[src/rtl/step_ctrl.sv]
// step_ctrl: turns three raw pushbuttons into a run/step/halt clock enable for the core.
// Define STEP_CTRL_BREAKPOINT_EN to add the PC breakpoint ports and the halt-on-match logic.
module step_ctrl #(
    parameter int DEBOUNCE_CYCLES = 1000000
) (
    input  logic        clk,
    input  logic        rst_n,
    input  logic        btn_step,
    input  logic        btn_run,
    input  logic        btn_halt,
`ifdef STEP_CTRL_BREAKPOINT_EN
    input  logic [31:0] pc,
    input  logic [31:0] bp_addr,
    input  logic        bp_valid,
`endif
    output logic        cpu_en,
    output logic [1:0]  mode,
    output logic [31:0] en_count
);
    localparam int CNT_W = $clog2(DEBOUNCE_CYCLES);
    localparam logic [CNT_W-1:0] CNT_MAX = CNT_W'(DEBOUNCE_CYCLES - 1);

    typedef enum logic [1:0] {
        ST_HALT = 2'b00,
        ST_STEP = 2'b01,
        ST_RUN  = 2'b10
    } state_t;

    logic [2:0] btn_raw;
    logic [2:0] press;

    // Bit order {halt, run, step} is shared by btn_raw and press.
    assign btn_raw = {btn_halt, btn_run, btn_step};

    generate
        for (genvar gi = 0; gi < 3; gi++) begin : g_btn
            logic [1:0]       sync_q, sync_d;
            logic [CNT_W-1:0] cnt_q, cnt_d;
            logic             deb_q, deb_d;
            logic             deb_dly_q, deb_dly_d;
            logic             sync;

            assign sync = sync_q[1];

            always_comb begin
                sync_d    = {sync_q[0], btn_raw[gi]};
                cnt_d     = '0;
                deb_d     = deb_q;
                deb_dly_d = deb_q;
                if (sync != deb_q) begin
                    if (cnt_q == CNT_MAX) begin
                        deb_d = sync;
                    end else begin
                        cnt_d = cnt_q + 1'b1;
                    end
                end
            end

            always_ff @(posedge clk) begin
                if (!rst_n) begin
                    sync_q    <= '0;
                    cnt_q     <= '0;
                    deb_q     <= 1'b0;
                    deb_dly_q <= 1'b0;
                end else begin
                    sync_q    <= sync_d;
                    cnt_q     <= cnt_d;
                    deb_q     <= deb_d;
                    deb_dly_q <= deb_dly_d;
                end
            end

            assign press[gi] = deb_q & ~deb_dly_q;
        end
    endgenerate

    state_t      state_q, state_d;
    logic [31:0] en_count_q, en_count_d;
    logic        bp_hit;

`ifdef STEP_CTRL_BREAKPOINT_EN
    logic skip_q, skip_d;

    // skip lets a resume from the breakpoint address execute that instruction once.
    assign bp_hit = bp_valid & (pc == bp_addr) & ~skip_q;
`else
    assign bp_hit = 1'b0;
`endif

    assign cpu_en   = (state_q == ST_STEP) | ((state_q == ST_RUN) & ~bp_hit);
    assign mode     = state_q;
    assign en_count = en_count_q;

    always_comb begin
        state_d = state_q;
        case (state_q)
            ST_HALT: begin
                if (press[2]) begin
                    state_d = ST_HALT;
                end else if (press[1]) begin
                    state_d = ST_RUN;
                end else if (press[0]) begin
                    state_d = ST_STEP;
                end
            end
            ST_STEP: state_d = ST_HALT;
            ST_RUN: begin
                if (press[2] | bp_hit) begin
                    state_d = ST_HALT;
                end
            end
            default: state_d = ST_HALT;
        endcase
        en_count_d = en_count_q + 32'(cpu_en);
    end

`ifdef STEP_CTRL_BREAKPOINT_EN
    assign skip_d = (state_q == ST_HALT) && (state_d == ST_RUN);
`endif

    always_ff @(posedge clk) begin
        if (!rst_n) begin
            state_q    <= ST_HALT;
            en_count_q <= '0;
`ifdef STEP_CTRL_BREAKPOINT_EN
            skip_q     <= 1'b0;
`endif
        end else begin
            state_q    <= state_d;
            en_count_q <= en_count_d;
`ifdef STEP_CTRL_BREAKPOINT_EN
            skip_q     <= skip_d;
`endif
        end
    end
endmodule
[config.mk]
export PLATFORM = asap7
export DESIGN_NAME = step_ctrl
export DESIGN_NICKNAME = d
export VERILOG_FILES = /design/src/rtl/step_ctrl.sv
export SDC_FILE = /design/constraint.sdc
export NUM_CORES = 1
export LEC_CHECK = 0
export ABC_CLOCK_PERIOD_IN_PS = 260
export BUFFER_PORTS_ARGS = -buffer_cell BUFx3_ASAP7_75t_R
export CORE_ASPECT_RATIO = 1.2
export CORE_MARGIN = 0.75
export CORE_UTILIZATION = 45
export CORNER = BC
export CTS_BUF_LIST = BUFx8_ASAP7_75t_R
export DETAILED_ROUTE_END_ITERATION = 10
export GPL_ROUTABILITY_DRIVEN = 0
export PLACE_DENSITY = 0.76
export SETUP_SLACK_MARGIN = 2.0
export SLEW_MARGIN = 5
export SYNTH_ARGS = -nofsm -noshare
export SYNTH_HDL_FRONTEND = slang
export SYNTH_SLANG_ARGS = --single-unit
export TNS_END_PERCENT = 1
[constraint.sdc]
# times in ps, capacitances in fF
create_clock -name clk -period 260 [get_ports clk]
set_input_delay 13 -clock clk [delete_from_list [all_inputs] [get_ports clk]]
set_output_delay 13 -clock clk [all_outputs]
set_load 1 [all_outputs]
==> qor.yml, run 1 <==
worst_setup_path:
  critPathMaxFanout: 15
  crit_path_cell_trace: "OR3x1, OR4x1, OR5x1, OR2x2, OAI21x1"
  critPathCaptureType: "register"
  startpoint_type: "register"
  crit_required_ps: 294
  path_class: "register to register"
  arrival_ps: 265
  cpMaxStageDelayCell: "OR4x1"
  max_stage_delay_ps: 60
die:
  die_area_sq_um: 191
  row_count: 49
  die_w_um: 12.8
  dieHeight_um: 15.0
  coreArea_sq_um: 149
  start_util_pct: 46.0
  ios: 40
logic_synthesis:
  synth_top_cell_area_share_pct: 45.2
  syn_nets: 508
  syn_area_sq_um: 68.4
  syn_inst: 503
  synth_common_cells: "106 x DFFHQNx1, 55 x AND3x1, 46 x INVx1, 46 x NAND2x1, 46 x OR3x1"
  ys.warnings.count: 1
  syn_area_per_cell_sq_um: 0.136
  synth_top_flop_cell: "DFFHQNx1"
  synth_area_leader_cell: "DFFHQNx1"
  yosysSeqAreaShare_pct: 45.2
  async_flop_share_pct: 0
  synth.distinct_cells: 25
  synth.area.top_cells: "DFFHQNx1 45%, AND3x1 7.0%, NAND2x1 5.9%"
  synth_seq_cells: 106
  yosysMostFrequentCell: "DFFHQNx1"
grt:
  m3_usage_pct: 14.1
  overflow: 0
  grt_util_all_layers_pct: 6.98
  grt_pass1_wl_mm: 1.80
  grt_max_degree: 24
  busiest_layer: "M2"
  grt_use_m4_pct: 1.60
  grt_pass1_vias: 4244
  use_m2_pct: 15.2
sta:
  worstMarginPinSlew_ps: 101
  fin_worst_skew_ps: 3.36
  rsz0062_at_grt: "false"
  tns_ps: 0
  slew_headroom_pct: 68.4
  final.min_clock_period_ps: 231
  hold_violations: 0
  max_freq_mhz: 4330
  slew_viol_final: 0
  fin_crit_sh_pct: 88.9
  setup-violations-final: 0
cells_and_area:
  final_util_pct: 51.7
  syn_to_final_growth_pct: 12.4
  antenna_cells: 0
  fin_nets: 558
  drive_gt1_share_pct: 31.9
clock_tree:
  clock_path_buffers: 2
  cts_setup_buffers: 0
  cts.sinks: 106
  clock_latency_ps: 43
  cts-root-buf: "BUFx8"
  cts_tree: "built"
  holdBufCountCts: 10
  cts_inserted_buffers: 9
  htree_levels: 3
  ctsResizeCount: 0
  clk_pin_slew_worst_paths_ps: 16
placed_design:
  portBuffers: 39
  dp_hpwl_um: 764
drt:
  via_per_inst: 6.59
  drtIter0Drc: 97
  wirelength_mm: 1.05
  wire_per_inst_um: 1.59
  ant_nets: 0
  via_count: 4322
  dr.pass1.iters: 4
  drc: 0
flow_run:
  max_cap_violations: 0
pwr:
  power_w: 0.00104
  p_per_area_nw_per_um2: 13600
  p_leak_nw: 49.1
  ir_drop_mv: 4.92
status:
  status: "finished, final reports clean"
min_path:
  hold_class: "primary input to register"
## final timing paths
| kind | start | to | slack (ps) | depth (start not counted) |
|---|---|---|---|---|
| min | rst_n | en_count[9] | 10 | 3 |
| min reg2reg | g_btn[1].sync_q[0] | g_btn[1].sync_q[1] | 33 | 1 |
| max | en_count[3] | en_count[31] | 29 | 5 |
| max reg2reg | en_count[3] | en_count[31] | 29 | 5 |
## flip-flops by register name, indices dropped and copies added, names as in the netlist
register / count
en_count: 32
mode: 2
g_btn.deb_dly_d: 3
g_btn.deb_dly_q: 3
g_btn.sync_q: 6
g_btn.cnt_q: 60
## through the flow
stage	hold slack, ps	setup slack [ps]	cell area, sq um	instances
global route	7.75	23.8	76.9	656
detailed placement	26.0	29.2	73.7	630
finish	9.97	28.8	76.9	656
CTS	6.62	30.9	76.9	656
floorplan	15.2	40.7	68.4	503
global placement	26.0	34.0	73.7	630
## power breakdown
group | switching (W) | internal, W | leakage (nW)
combinational | 0.0000102 | 0.00000859 | 29.7
sequential | 0.00000180 | 0.000615 | 17.5
clock | 0.000220 | 0.000189 | 1.88
total | 0.000232 | 0.000812 | 49.1
## logic make-up (layout without fill, tap and decap cells)
group / after synthesis / count (layout) / share of synthesized area (%)
AO/OA/AOI/OAI: 26 / 26 / 4.35
XOR/XNOR: 37 / 37 / 8.70
buffers and inverters: 59 / 114 / 4.75
flip-flops: 106 / 106 / 45.2
AND/OR/NAND/NOR: 275 / 275 / 37.0
## worst max-delay path, delay by kind of cell (launching register included)
kind | cells | cell delay, ps
simple gates | 4 | 163
flops | 1 | 50
compound gates | 1 | 9
## placed cells by master (no fill, tap or decap), drive strengths merged
cell type	count
AND2	43
AND3	58
AND4	6
AO21	1
BUF	62
CKINVDC	1
DFFHQN	106
INV	51
NAND2	46
NOR2	8
NOR3	1
OA21	2
OA211	3
OAI21	20
OR2	24
OR3	46
OR4	30
OR5	13
XNOR2	23
XOR2	14
## layer usage
| metal | part of all wire (%) | routed length, um |
|---|---|---|
| M2 | 41 | 427 |
| M5 | 3.7 | 39 |
| M3 | 50 | 523 |
| M7 | 0 | 0 |
| M6 | 0 | 0 |
| M4 | 5.3 | 55 |
## layout make-up
type                            count  area [sq um]
Inverter                           46          2.01
Sequential cell                   106          30.9
Multi-Input combinational cell    338          34.2
Clock buffer                       10          1.75
Fill cell                         708          71.7
Clock inverter                      6         0.714
Tap cell                           98          2.86
Timing Repair Buffer               52          4.40
Note: power is estimated with default switching activity, not from simulation.
==> run 2, diff against run 1 <==
--- a/config.mk
+++ b/config.mk
@@ -5,6 +5,7 @@
 export SDC_FILE = /design/constraint.sdc
 export NUM_CORES = 1
 export LEC_CHECK = 0
+export ABC_AREA = 1
 export ABC_CLOCK_PERIOD_IN_PS = 260
 export BUFFER_PORTS_ARGS = -buffer_cell BUFx3_ASAP7_75t_R
 export CORE_ASPECT_RATIO = 1.2
@@ -14,7 +15,7 @@
 export CTS_BUF_LIST = BUFx8_ASAP7_75t_R
 export DETAILED_ROUTE_END_ITERATION = 10
 export GPL_ROUTABILITY_DRIVEN = 0
-export PLACE_DENSITY = 0.76
+export PLACE_DENSITY = 0.75
 export SETUP_SLACK_MARGIN = 2.0
 export SLEW_MARGIN = 5
 export SYNTH_ARGS = -nofsm -noshare
==> qor.yml, run 2 <==
sta:
  finalWorstSetupSlack_ps: 46.5
  final.min_clock_period_ps: 213
  fin_worst_skew_ps: 3.05
  slew_viol_final: 0
  worstMarginPinSlew_ps: 110
  setup-violations-final: 0
  fin_crit_sh_pct: 82.1
  rsz0062_at_grt: "false"
  tns_ps: 0
  slew_headroom_pct: 65.5
  hold_violations: 0
  finalHoldWorstSlack_ps: 4.41
  max_freq_mhz: 4680
drt:
  via_count: 5339
  via_per_inst: 6.02
  dr.pass1.iters: 3
  ant_nets: 0
  drc: 0
  wire_per_inst_um: 1.49
  drtIter0Drc: 69
  wirelength_mm: 1.32
clock_tree:
  cts_setup_buffers: 0
  clock_latency_ps: 43
  cts_inserted_buffers: 9
  cts_tree: "built"
  cts.sinks: 106
  clk_pin_slew_worst_paths_ps: 17
  htree_levels: 3
  cts-root-buf: "BUFx8"
  clock_path_buffers: 2
  ctsResizeCount: 0
pwr:
  ir_drop_mv: 3.84
  p_leak_nw: 57.2
  p_per_area_nw_per_um2: 10800
worst_setup_path:
  crit_path_cell_trace: "NOR2x2, NAND3x2, INVx2, AND2x4, AOI21x1, INVx2, AOI21x1"
  path_class: "register to register"
  critical_path.top_delay_family: "simple AND/OR/NAND/NOR gates"
  startpoint_type: "register"
  arrival_ps: 245
  cp_num_buf_inv: 2
  max_stage_delay_ps: 52
  crit_required_ps: 292
  critPathMaxFanout: 16
  cpMaxStageDelayCell: "DFFHQNx1"
  cp.depth: 7
  rr_worst_depth: 7
  critPathCaptureType: "register"
logic_synthesis:
  synth_seq_cells: 106
  synth_area_leader_cell: "DFFHQNx1"
  synth_top_flop_cell: "DFFHQNx1"
  syn_inst: 723
  syn_nets: 728
  yosysSeqAreaShare_pct: 34.9
  synth.area.top_cells: "DFFHQNx1 35%, NOR2x1 13%, NAND2x1 10%"
  syn_area_sq_um: 88.7
  async_flop_share_pct: 0
  ys.warnings.count: 1
  synth_top_cell_area_share_pct: 34.9
  synth.distinct_cells: 27
  yosysMostFrequentCell: "NOR2x1"
  synth_common_cells: "131 x NOR2x1, 110 x INVx1, 106 x DFFHQNx1, 105 x NAND2x1, 36 x AOI21x1"
  syn_area_per_cell_sq_um: 0.123
min_path:
  hold_class: "primary input to register"
  whs_path_depth: 4
cells_and_area:
  drive_gt1_share_pct: 20.0
  top_register: "g_btn.cnt_q"
  syn_to_final_growth_pct: 9.81
  final-seq-area_sq_um: 30.9
  multi_input_area_sq_um: 51.6
  fin_nets: 775
  final.fill_count: 1023
  final_cell_mix: "131 x NOR2x1, 111 x INVx1, 106 x DFFHQNx1"
  layout_commonest_cell: "NOR2x1"
  largest_register_ffs: 60
  antenna_cells: 0
die:
  row_count: 56
  die_w_um: 14.3
  coreArea_sq_um: 194
  dieHeight_um: 16.9
  ios: 40
  start_util_pct: 45.8
  die_area_sq_um: 242
placed_design:
  pre_cts_ws_ps: 49.1
  dp_hpwl_mm: 1.05
  portBuffers: 39
flow_run:
  max_cap_violations: 0
grt:
  grt_pass1_vias: 5085
  grt_pass1_wl_mm: 2.23
  grt_max_degree: 20
  grt_util_all_layers_pct: 7.02
  overflow: 0
status:
  status: "finished, final reports clean"
## run 2: path summary, 6_finish.rpt
path / start / end / slack [ps]
worst max-delay path: g_btn[1].cnt_q[2] / g_btn[1].cnt_q[12] / 47
worst min-delay path: btn_step / g_btn[0].sync_q[0] / 4
worst max register to register: g_btn[1].cnt_q[2] / g_btn[1].cnt_q[12] / 47
worst min register to register: g_btn[0].sync_q[0] / g_btn[0].sync_q[1] / 33
## run 2: layout make-up
class,count,area share (%)
multi-input combinational,491,53.0
sequential,106,31.7
inverter,114,5.18
timing repair buffer,48,4.21
tap,112,3.35
clock buffer,10,1.80
clock inverter,6,0.719
## run 2: worst reg2reg max path, stage delays in order (launching register included)
cell,delay (ps)
DFFHQNx1,52
NOR2x2,18
NAND3x2,21
INVx2,11
AND2x4,17
AOI21x1,42
INVx2,27
AOI21x1,14
## run 2: cells by family after synthesis
kind of cell / after synthesis / share of synthesized area (%)
DFF: 106 / 34.9
AOI/OAI and AO/OA: 78 / 9.75
and+or+nand+nor: 385 / 43.4
xor gates and xnor gates: 28 / 5.06
buffers and inverters: 126 / 6.94
## run 2: what timing repair did
action                                  CTS  global route
hold buffers                              7             0
endpoints found under the setup margin    0             0
endpoints found under the hold margin    14             0
## run 2: power breakdown
part | total, W | switching, W | internal, W
clock network | 0.000414 | 0.000225 | 0.000188
registers | 0.000617 | 0.00000160 | 0.000615
logic | 0.0000236 | 0.0000150 | 0.00000853
## run 2: per-stage QoR
| stage | power [W] | util [%] | area (sq um) | std cells |
|---|---|---|---|---|
| after floorplan | 0.000658 | - | 88.7 | 723 |
| after global placement | 0.000660 | 48.8 | 94.4 | 864 |
| after detailed placement | 0.000660 | 48.8 | 94.4 | 864 |
| after CTS | 0.00106 | 50.3 | 97.4 | 887 |
| after global routing | 0.00108 | 50.3 | 97.4 | 887 |
| final | 0.00105 | 50.3 | 97.4 | 887 |
## run 2: routing by layer
layer	part of all wire, %	wire length (um)	track usage (%)	vias up
M1	-	-	-	2333
M2	43	563	15.5	2858
M3	51	676	14.8	116
M4	3.6	47	1.33	32
M5	2.6	34	2.32	0
M6	0	0	0	0
M7	0	0	0	-
==> run 3, diff against run 2 <==
--- a/config.mk
+++ b/config.mk
@@ -6,7 +6,7 @@
 export NUM_CORES = 1
 export LEC_CHECK = 0
 export ABC_AREA = 1
-export ABC_CLOCK_PERIOD_IN_PS = 260
+export ABC_CLOCK_PERIOD_IN_PS = 170
 export BUFFER_PORTS_ARGS = -buffer_cell BUFx3_ASAP7_75t_R
 export CORE_ASPECT_RATIO = 1.2
 export CORE_MARGIN = 0.75
@@ -15,7 +15,7 @@
 export CTS_BUF_LIST = BUFx8_ASAP7_75t_R
 export DETAILED_ROUTE_END_ITERATION = 10
 export GPL_ROUTABILITY_DRIVEN = 0
-export PLACE_DENSITY = 0.75
+export PLACE_DENSITY = 0.77
 export SETUP_SLACK_MARGIN = 2.0
 export SLEW_MARGIN = 5
 export SYNTH_ARGS = -nofsm -noshare
==> constraint.sdc (replaced) <==
# times in ps, capacitances in fF
create_clock -name clk -period 170 [get_ports clk]
set_input_delay 8.5 -clock clk [delete_from_list [all_inputs] [get_ports clk]]
set_output_delay 8.5 -clock clk [all_outputs]
set_load 1 [all_outputs]
==> qor.yml, run 3 (same netlist as run 2, synthesis figures left out) <==
status:
  status: "finished with violations"
  violations: "setup timing"
sta:
  finalWorstSetupSlack_ps: -9.33
  max_freq_mhz: 5580
  final.min_clock_period_ps: 179
  fin_crit_sh_pct: 105
  rsz0062_at_grt: "true"
  slew_viol_final: 0
  worstMarginPinSlew_ps: 60.2
  setup-violations-final: 14
  fin_worst_skew_ps: 4.54
  hold_violations: 0
  slew_headroom_pct: 81.2
placed_design:
  portBuffers: 39
  dp_cells: 988
  dp_hpwl_mm: 1.19
  pre_cts_ws_ps: -6.03
  place_area_sq_um: 106
cells_and_area:
  fin_nets: 903
  top_register: "g_btn.cnt_q"
  final_cell_mix: "158 x BUFx3, 130 x NOR2x1, 108 x INVx1"
  design_area_sq_um: 109
  largest_register_ffs: 60
  final.fill_count: 1026
  antenna_cells: 0
  final_util_pct: 56.5
  finalNonFillerCells: 1015
  layout_commonest_cell: "BUFx3"
  syn_to_final_growth_pct: 23.3
  drive_gt1_share_pct: 32.9
die:
  die_w_um: 14.3
  coreArea_sq_um: 194
  start_util_pct: 45.8
  die_area_sq_um: 242
  ios: 40
  row_count: 56
  dieHeight_um: 16.9
clock_tree:
  clk_pin_slew_worst_paths_ps: 15
  clock_path_buffers: 2
  cts-root-buf: "BUFx8"
  cts.sinks: 106
  cts_tree: "built"
  clock_latency_ps: 44
  cts_inserted_buffers: 9
  htree_levels: 3
drt:
  route.m3.wl_um: 764
  wirelength_mm: 1.44
  via_per_inst: 5.76
  m4WireLength_um: 76
  wl_m2_um: 576
  drc: 0
  via_count: 5851
  drtIter0Drc: 58
  wire_per_inst_um: 1.42
  ant_nets: 0
  dr.pass1.iters: 3
grt:
  grt_util_all_layers_pct: 7.78
  overflow: 0
  grt_pass1_vias: 5815
  grt_pass1_wl_mm: 2.49
  grt_max_degree: 30
min_path:
  hold_path.startpoint: "rst_n"
  whs_path_depth: 4
  hold_end: "g_btn[1].sync_q[0]"
  hold_class: "primary input to register"
worst_setup_path:
  r2r-end: "en_count[11]"
  arrival_ps: 211
  critPathCaptureType: "register"
  path_class: "register to register"
  crit_required_ps: 202
  critPathMaxFanout: 8
  r2r_slack_ps: -9
  rr_worst_depth: 5
  startpoint_type: "register"
  reg2reg_from: "mode[1]"
pwr:
  comb_power_share_pct: 2.7
  p_switching_w: 0.000357
  ir_drop_mv: 5.17
  p_leak_nw: 75.9
  p_seq_share_pct: 59.0
  power_frac_clock_pct: 38.3
  switching_share_pct: 22.3
  p_per_area_nw_per_um2: 14600
  p_int_w: 0.00124
flow_run:
  max_cap_violations: 0
-- run 3: cell count changes in the layout (fill, tap and decap cells not counted), sizes merged --
cell	change
CKINVDC	-1
BUF	+128
INV	+1
-- run 3: critical path, stage by stage (launching register included) --
cell,delay [ps]
DFFHQNx1,43
XOR2x2,30
NAND3x2,27
NOR2x1,29
XOR2x2,28
NOR2x1,7
-- run 3: how the worst max path moves through the flow --
stage                            from                 to  slack, ps  depth (start not counted)
global route                  mode[1]       en_count[11]        -14                          5
finish                        mode[1]       en_count[11]         -9                          5
floorplan           g_btn[0].cnt_q[3]  g_btn[0].cnt_q[4]        -17                          7
global placement              mode[0]       en_count[11]         -2                          5
CTS                           mode[1]       en_count[11]         -6                          5
detailed placement            mode[1]       en_count[21]         -6                          6
-- run 3: layer usage --
layer / global-route usage [%] / share of wire, % / vias to the layer above
M1: - / - / 2587
M2: 16.9 / 40 / 3091
M3: 17.1 / 53 / 144
M4: 1.88 / 5.3 / 29
M5: 1.69 / 1.7 / 0
M6: 0 / 0 / 0
M7: 0 / 0 / -
-- run 3: stage by stage --
stage          hold slack, ps  power, W  TNS, ps
2_1_floorplan            10.7   0.00101     -671
3_3_place_gp             21.5   0.00101    -8.00
5_1_grt                  7.41   0.00164     -194
6_report                 7.47   0.00160    -69.6
3_5_place_dp             21.5   0.00101    -62.3
4_1_cts                  6.47   0.00161    -33.2
-- run 3: area by class of cell --
type	instances	area, sq um	share of cell area, %
tap	112	3.27	2.99
multi-input combinational	491	52.1	47.7
inverter	114	5.10	4.67
sequential	106	31.0	28.3
clock buffer	10	1.75	1.60
clock inverter	6	0.408	0.373
timing repair buffer	176	15.7	14.4
-- run 3: power groups by stage --
stage	combinational [W]	sequential, W	clock [W]
2_1_floorplan	0.0000296	0.000976	0
3_3_place_gp	0.0000378	0.000976	0
3_5_place_dp	0.0000379	0.000976	0
4_1_cts	0.0000429	0.000944	0.000621
5_1_grt	0.0000450	0.000943	0.000647
6_report	0.0000428	0.000943	0.000612
-- run 3: what timing repair did --
action | CTS | global route
gates cloned | 0 | 0
gates resized for setup | 4 | 11
pin swaps | 7 | 16
endpoints found under the setup margin | 28 | 70
hold buffers | 10 | 0
endpoints found under the hold margin | 3 | 0
setup buffers | 1 | 0
